## src/rtl/camera_pattern_gen.sv

```systemverilog
// camera_pattern_gen
//   Synthesizable test-pattern camera source. It drives frame_valid, line_valid
//   and pixel_data in the sensor-bus format that the histogram/capture path
//   expects. Frames can be started by a trigger or run back to back.
//
// Ports
//   clk, rst_n          system clock, asynchronous active-low reset
//   en                  level enable; gates the start of new frames
//   trigger             frame-start request, sampled only in IDLE
//   free_run            1: the next frame follows FV_BLANK automatically
//   mode                pattern select, latched at frame start
//   num_frames          frames per sequence (0 = unlimited), latched at sequence start
//   seed                constant value / LFSR seed, latched at frame start
//   frame_valid         frame sync
//   line_valid          line sync
//   pixel_data          pixel value (0 outside line_valid)
//   frame_idx           index of the current/last frame of the sequence
//   busy                high while not IDLE
//   done                one-cycle pulse at sequence end
module camera_pattern_gen #(
  parameter int PIX_W    = 10,
  parameter int WIDTH    = 1920,
  parameter int HEIGHT   = 1280,
  parameter int LV_BLANK = 10,
  parameter int FV_SETUP = 2,
  parameter int FV_BLANK = 100
) (
  input  logic             clk,
  input  logic             rst_n,
  input  logic             en,
  input  logic             trigger,
  input  logic             free_run,
  input  logic [2:0]       mode,
  input  logic [7:0]       num_frames,
  input  logic [15:0]      seed,
  output logic             frame_valid,
  output logic             line_valid,
  output logic [PIX_W-1:0] pixel_data,
  output logic [7:0]       frame_idx,
  output logic             busy,
  output logic             done
);

  localparam int XW   = (WIDTH  > 1) ? $clog2(WIDTH)  : 1;
  localparam int YW   = (HEIGHT > 1) ? $clog2(HEIGHT) : 1;
  localparam int CMAX = (FV_SETUP > LV_BLANK) ?
                        ((FV_SETUP > FV_BLANK) ? FV_SETUP : FV_BLANK) :
                        ((LV_BLANK > FV_BLANK) ? LV_BLANK : FV_BLANK);
  localparam int CW   = $clog2(CMAX + 1);

  localparam logic [XW-1:0] X_LAST      = XW'(WIDTH - 1);
  localparam logic [YW-1:0] Y_LAST      = YW'(HEIGHT - 1);
  localparam logic [CW-1:0] SETUP_LAST  = CW'(FV_SETUP - 1);
  localparam logic [CW-1:0] LBLANK_LAST = CW'(LV_BLANK - 1);
  localparam logic [CW-1:0] FBLANK_LAST = CW'(FV_BLANK - 1);

  typedef enum logic [2:0] {
    S_IDLE, S_SETUP, S_LINE, S_LBLANK, S_FBLANK
  } state_t;

  state_t      state;
  logic [CW-1:0] cnt;
  logic [XW-1:0] x;
  logic [YW-1:0] y;
  logic [2:0]  mode_q;
  logic [15:0] seed_q;
  logic [15:0] lfsr;
  logic [7:0]  nf_q;
  logic [7:0]  frames_done;
  // A frame ended in trigger mode without closing the sequence: the next
  // trigger continues it instead of starting a new one.
  logic        seq_open;

  // 16-bit Galois LFSR, right shift, taps 0xB400.
  function automatic logic [15:0] lfsr_step(input logic [15:0] s);
    return s[0] ? ((s >> 1) ^ 16'hB400) : (s >> 1);
  endfunction

  // Pixel value for coordinate (px, py); sums are formed 32 bits wide and
  // truncated to PIX_W at the end.
  function automatic logic [PIX_W-1:0] pattern(
    input logic [2:0]    m,
    input logic [XW-1:0] px,
    input logic [YW-1:0] py,
    input logic [7:0]    fi,
    input logic [15:0]   sd,
    input logic [15:0]   lf
  );
    logic [31:0] xw, yw, v;
    xw = 32'(px);
    yw = 32'(py);
    case (m)
      3'd1:    v = yw;
      3'd2:    v = (xw[3] ^ yw[3]) ? '1 : '0;
      3'd3:    v = 32'(sd);
      3'd4:    v = 32'(lf);
      3'd5:    v = xw + 32'(fi);
      default: v = xw + yw;
    endcase
    return v[PIX_W-1:0];
  endfunction

  // Outputs are registered alongside the state: every transition assigns the
  // output values belonging to the cycle it enters.
  always_ff @(posedge clk or negedge rst_n) begin
    if (!rst_n) begin
      state       <= S_IDLE;
      cnt         <= '0;
      x           <= '0;
      y           <= '0;
      mode_q      <= '0;
      seed_q      <= '0;
      lfsr        <= '0;
      nf_q        <= '0;
      frames_done <= '0;
      seq_open    <= 1'b0;
      frame_valid <= 1'b0;
      line_valid  <= 1'b0;
      pixel_data  <= '0;
      frame_idx   <= '0;
      busy        <= 1'b0;
      done        <= 1'b0;
    end else begin
      done <= 1'b0;
      case (state)
        S_IDLE: begin
          if (en && trigger) begin
            state       <= S_SETUP;
            cnt         <= '0;
            x           <= '0;
            y           <= '0;
            mode_q      <= mode;
            seed_q      <= seed;
            lfsr        <= (seed == 16'd0) ? 16'hACE1 : seed;
            frame_valid <= 1'b1;
            busy        <= 1'b1;
            if (seq_open) begin
              frame_idx <= frame_idx + 8'd1;
            end else begin
              nf_q        <= num_frames;
              frames_done <= '0;
              frame_idx   <= '0;
            end
          end
        end

        S_SETUP: begin
          if (cnt == SETUP_LAST) begin
            state      <= S_LINE;
            cnt        <= '0;
            x          <= '0;
            line_valid <= 1'b1;
            pixel_data <= pattern(mode_q, '0, y, frame_idx, seed_q, lfsr);
            lfsr       <= lfsr_step(lfsr);
          end else begin
            cnt <= cnt + 1'b1;
          end
        end

        S_LINE: begin
          if (x == X_LAST) begin
            line_valid <= 1'b0;
            pixel_data <= '0;
            cnt        <= '0;
            if (y != Y_LAST) begin
              state <= S_LBLANK;
              y     <= y + 1'b1;
            end else begin
              // last line of the frame: no line blank, straight to frame blank
              state       <= S_FBLANK;
              frame_valid <= 1'b0;
              frames_done <= frames_done + 8'd1;
            end
          end else begin
            x          <= x + 1'b1;
            pixel_data <= pattern(mode_q, x + 1'b1, y, frame_idx, seed_q, lfsr);
            lfsr       <= lfsr_step(lfsr);
          end
        end

        S_LBLANK: begin
          if (cnt == LBLANK_LAST) begin
            state      <= S_LINE;
            cnt        <= '0;
            x          <= '0;
            line_valid <= 1'b1;
            pixel_data <= pattern(mode_q, '0, y, frame_idx, seed_q, lfsr);
            lfsr       <= lfsr_step(lfsr);
          end else begin
            cnt <= cnt + 1'b1;
          end
        end

        S_FBLANK: begin
          if (cnt == FBLANK_LAST) begin
            cnt <= '0;
            if (((nf_q != 8'd0) && (frames_done == nf_q)) || !en) begin
              state    <= S_IDLE;
              busy     <= 1'b0;
              done     <= 1'b1;
              seq_open <= 1'b0;
            end else if (free_run) begin
              state       <= S_SETUP;
              x           <= '0;
              y           <= '0;
              mode_q      <= mode;
              seed_q      <= seed;
              lfsr        <= (seed == 16'd0) ? 16'hACE1 : seed;
              frame_valid <= 1'b1;
              frame_idx   <= frame_idx + 8'd1;
            end else begin
              state    <= S_IDLE;
              busy     <= 1'b0;
              seq_open <= 1'b1;
            end
          end else begin
            cnt <= cnt + 1'b1;
          end
        end

        default: state <= S_IDLE;
      endcase
    end
  end

endmodule

```

## config.mk

```make
export PLATFORM = asap7
export DESIGN_NAME = camera_pattern_gen
export DESIGN_NICKNAME = d
export VERILOG_FILES = /design/src/rtl/camera_pattern_gen.sv
export SDC_FILE = /design/constraint.sdc
export NUM_CORES = 1
export LEC_CHECK = 0
export ABC_AREA = 1
export BUFFER_PORTS_ARGS = -buffer_cell BUFx2_ASAP7_75t_R
export CORE_MARGIN = 2
export CORE_UTILIZATION = 40
export CORNER = TC
export DETAILED_ROUTE_END_ITERATION = 8
export PLACE_DENSITY = 0.68
export SLEW_MARGIN = 20
export SYNTH_ARGS = -nofsm -noshare
export SYNTH_HDL_FRONTEND = slang
export SYNTH_SLANG_ARGS = --single-unit
```

## constraint.sdc

```tcl
# times in ps, capacitances in fF
create_clock -name clk -period 420 [get_ports clk]
set_input_delay 126 -clock clk [delete_from_list [all_inputs] [get_ports clk]]
set_output_delay 126 -clock clk [all_outputs]
set_load 0.5 [all_outputs]
```

==> flow_summary.ini, run 1 <==
[clocking]
cts_root_buffer = BUFx4
cts.clk_slew.worst_paths_ps = 31
cts-hold-fix-buffers = 0
cts_buffers = 9
h-tree-depth = 3
cts_tree = built
clk_latency_ps = 70
cts.sinks = 100
clockBufferDepth = 2

[timing]
slew_headroom_pct = 44.8
min_period_over_period_pct = 95.4
hold_viol = 0
worstMarginPinSlew_ps = 177
setup_viol = 0
min_period_ps = 401
fin_setup_tns_ps = 0
report.final.slew_viol_count = 0
clock_skew_ps = 6.50
rsz0062_at_grt = false
fmax_mhz = 2500

[synth]
synthArstFlopShare_pct = 100
synth_seq_cells = 100
synth_warnings = 1
synth-simple-area-share_pct = 24.7
syn-cell-area_um2 = 104
synth-xor-area-share_pct = 7.38
ys_types = 41
synth_fa_ha_area_share_pct = 0.196
synth_compound_area_share_pct = 24.0
avgSynthCellArea_um2 = 0.137
synth_cells = 764
synth-main-ff-cell = DFFASRHQNx1
synth_comb_area_leader = simple AND/OR/NAND/NOR gates
yosysSeqAreaShare_pct = 36.3

[detailed_routing]
drcViolationCount = 0
vias_per_cell = 6.93
post_drt_wl_per_cell_um = 2.04
drtPass1Iterations = 4
initialDrtViolationCount = 200
ant_nets = 0
dr_total_vias = 7264
drt-total-wl_um = 2140

[global_route]
grt_pass1_wl_um = 3420
grt_max_degree = 50
overflow = 0
track_usage_pct = 6.35
first_global_vias = 6578

[power_and_ir_drop]
clkPwrFrac_pct = 9.7
p_leak_nw = 85.8
switching_share_pct = 46.3
power_mw = 1.66
comb_power_share_pct = 60.7
power.density_nw_per_um2 = 14200
ir_drop_v = 0.00646
p_int_uw = 893
p_switching_uw = 768
seqPwrFrac_pct = 29.6

[floorplan]
die-height_um = 20.2
io_pins = 54
initial_core_util_pct = 40.7
die_area_um2 = 406
die_x_um = 20.2
core_um2 = 256
rows = 59

[final_layout]
utilization_pct = 45.7
nNetsFinal = 958
mostFrequentLayoutCells = 100 x DFFASRHQNx1, 100 x TIEHIx1, 89 x NOR2x1
area_growth_pct = 12.2
diodes = 0
drive_above_1_share_pct = 27.2

[setup_path]
crit_arrival_ps = 454
slowest_delay_ps = 80
cp_top_family = simple AND/OR/NAND/NOR gates
worstPathMaxFanout = 24
end_kind = flip-flop
criticalPathCategory = reg -> reg
cp_slowest_cell = DFFASRHQNx1
required_ps = 473
cp_num_buf_inv = 2
cp-start-kind = flip-flop
path_common_cell = NOR2x1
worstPathCellList = XOR2x2 -> OR3x1 -> OR4x1 -> OA21x2 -> NOR2x1 -> INVx2 -> NAND2x2 -> NOR2x2 -> BUFx3 -> NOR2x1 -> AO21x1

[placement]
place_congestion = 0.562
dp_hpwl_um = 1700
port_buffers = 53

[worst_hold_path]
hold_class = reg -> reg

[flow_run]
cap_violations = 0

[run_status]
status = finished, final reports clean
-- per-stage QoR --
stage | hold slack (ps) | cells | setup slack, ps | instance area [µm²]
2_1_floorplan | 54.8 | 863 | 41.1 | 109
3_3_place_gp | 57.2 | 1028 | 16.7 | 115
3_5_place_dp | 57.9 | 1028 | 16.2 | 115
4_1_cts | 56.6 | 1044 | 12.4 | 117
5_1_grt | 59.8 | 1048 | 2.80 | 117
6_report | 56.0 | 1048 | 19.4 | 117
-- logic make-up (layout without fill, tap and decap cells) --
kind of cell | Yosys count | count (layout)
flops | 100 | 100
fa+ha+maj | 1 | 1
compound gates | 225 | 225
xor+xnor | 48 | 48
buf+inv | 123 | 190
other cells | 1 | 100
simple gates | 266 | 266
-- cell usage after synthesis, drive strengths merged (2+ instances only) --
cell type | count | area share, %
XOR2 | 40 | 6.1
AND2 | 23 | 1.9
AO22 | 5 | 0.63
XNOR2 | 8 | 1.2
DFFASRHQN | 100 | 36
AOI21 | 18 | 2.0
OR5 | 3 | 0.34
AND4 | 4 | 0.39
AND3 | 30 | 2.5
OA21 | 24 | 2.3
OA22 | 10 | 1.4
NOR2 | 99 | 8.9
NOR3 | 8 | 1.2
OA211 | 13 | 1.5
AO221 | 2 | 0.28
INV | 93 | 4.1
OR3 | 19 | 1.6
BUF | 30 | 3.2
OR4 | 5 | 0.49
AO21 | 69 | 5.8
NAND3 | 6 | 0.92
AO32 | 6 | 0.67
NAND2 | 68 | 6.4
AOI22 | 14 | 2.0
OAI21 | 54 | 6.0
OAI22 | 9 | 1.3
-- repair_timing --
action / in CTS / in global routing
gates resized for setup: 0 / 1
endpoints found under the setup margin: 0 / 7
setup buffers: 0 / 4
-- state kept, by name, summed over array words and instances, names as in the netlist --
signal	cells
pixel_data	10
frame_idx	8
mode_q	3
seq_open	1
y	11
line_valid	1
seed_q	10
x	11
nf_q	8
done	1
state	3
frames_done	8
cnt	7
lfsr	16
busy	1
frame_valid	1
-- layout make-up --
cell class	count	area [µm²]
inverters	93	4.30
fillers	1317	139
flip-flops and latches	100	37.9
repair buffers	81	6.62
well taps	118	3.44
tie cells	100	4.37
clock buffers	11	1.17
multi-input cells	540	58.8
clock inverters	5	0.539
-- layer usage --
layer	wire [µm]	vias up	global-route usage [%]
M1	-	2774	-
M6	0	0	0
M7	0	-	0
M5	44	0	1.10
M2	854	4056	15.0
M3	1040	391	12.7
M4	205	43	2.09
-- worst paths after layout --
path,from,endpoint,slack [ps],cells past startpoint
max,frames_done[7],lfsr[6],19,11
min,frame_valid,frame_valid,56,1
max reg2reg,frames_done[7],lfsr[6],19,11
min reg2reg,frame_valid,frame_valid,56,1
max in group asynchronous,rst_n,lfsr[3],237,2
min in group asynchronous,rst_n,x[8],75,1
-- power by group through the flow --
stage               Combinational [mW]  Sequential [mW]  Clock (mW)
finish                            1.01            0.491       0.161
global placement                 0.989            0.501           0
floorplan                        0.905            0.486           0
CTS                              0.997            0.494       0.164
global route                      1.06            0.499       0.171
detailed placement               0.995            0.502           0
-- worst reg2reg max path, delay by kind of cell, from the launching register on --
family	cells	stage delay (ps)
simple gates	6	155
flops	1	80
buf+inv	2	65
compound gates	2	48
xor+xnor	1	37
Note: power is estimated with default switching activity, not from simulation.
==> run 2: changes to the inputs <==
--- a/config.mk
+++ b/config.mk
@@ -5,11 +5,12 @@
 export SDC_FILE = /design/constraint.sdc
 export NUM_CORES = 1
 export LEC_CHECK = 0
-export ABC_AREA = 1
 export BUFFER_PORTS_ARGS = -buffer_cell BUFx2_ASAP7_75t_R
+export CORE_ASPECT_RATIO = 0.7
 export CORE_MARGIN = 2
 export CORE_UTILIZATION = 40
 export CORNER = TC
+export CTS_BUF_LIST = BUFx16f_ASAP7_75t_R
 export DETAILED_ROUTE_END_ITERATION = 8
 export PLACE_DENSITY = 0.68
 export SLEW_MARGIN = 20
==> run 2 against run 1 <==
  * Clock power increased by 76%
  * Combinational power shrank 93%
  * Setup slack lost 18 ps
  * Wire length increased by 8.3%
  * Count of clock-buffer cells in the layout decreased by 2
  * Die area down 1.7%
  * Clock skew is 0.46 ps lower
  * Synthesized cell count fell by 6.3%
  * Highest routed layer unchanged
==> flow_summary.ini, run 2 <==
[run_status]
status = finished, final reports clean

[power_and_ir_drop]
ir_drop_v = 0.00289
p_switching_uw = 167
power.density_nw_per_um2 = 4630
power_uw = 564
comb_power_share_pct = 12.3
clkPwrFrac_pct = 50.2
switching_share_pct = 29.6
seqPwrFrac_pct = 37.5
p_int_uw = 397
p_leak_nw = 112

[flow_run]
cap_violations = 0

[clocking]
cts_tree = built
clk_latency_ps = 51
cts_root_buffer = BUFx16f
cts-hold-fix-buffers = 0
clockBufferDepth = 2
cts.clk_slew.worst_paths_ps = 16
h-tree-depth = 3
cts.sinks = 100
cts_buffers = 9

[detailed_routing]
drcViolationCount = 0
ant_nets = 0
post_drt_wl_per_cell_um = 2.25
vias_per_cell = 7.48
dr_total_vias = 7712
drt-total-wl_um = 2320
initialDrtViolationCount = 174
drtPass1Iterations = 4

[final_layout]
fin_cells = 1031
diodes = 0
top_register = lfsr
mostFrequentLayoutCells = 100 x DFFASRHQNx1, 100 x TIEHIx1, 88 x BUFx3
seqCellArea_um2 = 37.9
area_growth_pct = 20.0
nNetsFinal = 963
multi_input_area_um2 = 58.1
largest_reg_flops = 16
drive_above_1_share_pct = 39.7
reg.largest.list = lfsr (16), x (11), y (11)
fillers = 1285

[floorplan]
die_x_um = 23.0
die-height_um = 17.3
die_area_um2 = 399
io_pins = 54
core_um2 = 246
rows = 48
initial_core_util_pct = 41.3

[setup_path]
worstPathCellList = OR5x1 -> BUFx3 -> XNOR2x2 -> AO211x2 -> MAJx2 -> OA31x2 -> OA31x2 -> XNOR2x1 -> OA211x2 -> OAI22x1
end_kind = flip-flop
cp-start-kind = flip-flop
worstPathMaxFanout = 6
cp_slowest_cell = DFFASRHQNx1
slowest_delay_ps = 70
path_common_cell = OA31x2
required_ps = 448
criticalPathCategory = reg -> reg
crit_arrival_ps = 446

[global_route]
overflow = 0
grt_max_degree = 40
grt_pass1_wl_um = 3580
first_global_vias = 6491
track_usage_pct = 6.89

[placement]
dp_hpwl_um = 1790
place_congestion = 0.591
place_ws_ps = -14.3
placed_cells = 1001
port_buffers = 53

[timing]
fin_setup_tns_ps = 0
report.final.slew_viol_count = 0
min_period_over_period_pct = 99.6
hold_viol = 0
finalHoldWorstSlack_ps = 58.6
slew_headroom_pct = 56.7
setup_viol = 0
fin_ws_ps = 1.56
fmax_mhz = 2390
rsz0062_at_grt = true
clock_skew_ps = 6.04
worstMarginPinSlew_ps = 139
min_period_ps = 418

[synth]
ys_types = 44
netlist.top_cell.by_area = DFFASRHQNx1
synthArstFlopShare_pct = 100
yosysSeqAreaShare_pct = 37.4
synth-main-ff-cell = DFFASRHQNx1
yosys.area.top_type_share_pct = 37.4
syn-cell-area_um2 = 101
avgSynthCellArea_um2 = 0.142
yosys-top-cells-area = DFFASRHQNx1 37%, AO21x1 5.4%, XNOR2x2 4.7%, NAND2x1 4.5%, OA21x2 4.1%
synth_commonest_cells = 100 x DFFASRHQNx1, 63 x AO21x1, 52 x INVx1, 52 x NAND2x1, 41 x OA21x2
synth_seq_cells = 100
synth_cells = 716
yosys.cell_count.top_type = DFFASRHQNx1
synth_warnings = 1

[worst_hold_path]
hold_class = reg -> reg
==> run 2: cell count changes after synthesis, sizes merged, moves of 15 or more <==
cell   delta
OA211    +18
NOR2     -70
OA21     +17
XNOR2    +25
INV      -40
OR2      +23
NAND2    -15
XOR2     -29
OAI21    -26
==> run 2: cell families after synthesis <==
family                   Yosys count  synth area share (%)
adder cells (fa/ha/maj)            5                 0.718
other                              1                0.0431
AND/OR/NAND/NOR                  230                  21.1
AO/OA/AOI/OAI                    242                  28.2
buffers and inverters             94                  5.50
XOR/XNOR                          44                  7.00
flip-flops                       100                  37.4
==> run 2: final timing paths <==
path,start,endpoint,slack [ps],cells past startpoint
setup / recovery,x[0],pixel_data[7],2,10
hold / removal,pixel_data[3],pixel_data[3],59,1
setup reg to reg,x[0],pixel_data[7],2,10
hold reg to reg,pixel_data[3],pixel_data[3],59,1
max in group asynchronous,rst_n,seed_q[7],228,2
min in group asynchronous,rst_n,frames_done[7],90,1
==> run 2: power by group through the flow <==
| stage | registers, mW | logic (mW) | clock network [mW] |
|---|---|---|---|
| floorplan | 0.215 | 0.0450 | 0 |
| global placement | 0.216 | 0.0674 | 0 |
| detailed placement | 0.216 | 0.0676 | 0 |
| CTS | 0.212 | 0.0678 | 0.286 |
| global route | 0.212 | 0.0732 | 0.295 |
| finish | 0.212 | 0.0692 | 0.283 |
==> run 2: worst max-delay path, delay by kind of cell (launching register included) <==
kind                       cells  cell delay [ps]
DFF                            1               70
xor gates and xnor gates       2               60
buffers and inverters          1               30
AOI/OAI and AO/OA              5              137
adders and majority gates      1               26
and+or+nand+nor                1               68
==> run 2: through the flow <==
| step | utilization [%] | cell area, µm² |
|---|---|---|
| after floorplan | - | 106 |
| after global placement | 47.3 | 116 |
| after detailed placement | 47.3 | 116 |
| after CTS | 49.0 | 120 |
| after global routing | 49.6 | 122 |
| final | 49.6 | 122 |
==> run 2: layer usage <==
layer  GRT usage [%]  wire, µm  up-vias
M7                 0         0        -
M6                 0         0        0
M5              1.47        55        0
M4              2.03       268       54
M3              11.8       990      466
M2              18.5      1000     4320
M1                 -         -     2872
==> run 2: area by class of cell <==
cell class | count | share of cell area, %
repair buffers | 145 | 10.0
tie cells | 100 | 3.59
flip-flops and latches | 100 | 31.1
inverters | 53 | 1.94
well taps | 96 | 2.30
clock buffers | 9 | 2.37
multi-input cells | 521 | 47.7
clock inverters | 7 | 0.934
==> run 2: repair_timing <==
| item | in CTS | in global routing |
|---|---|---|
| setup endpoints to repair | 1 | 14 |
| resized for setup | 2 | 5 |
| setup buffers | 0 | 14 |
| cloned | 0 | 0 |
| pin swaps | 0 | 12 |
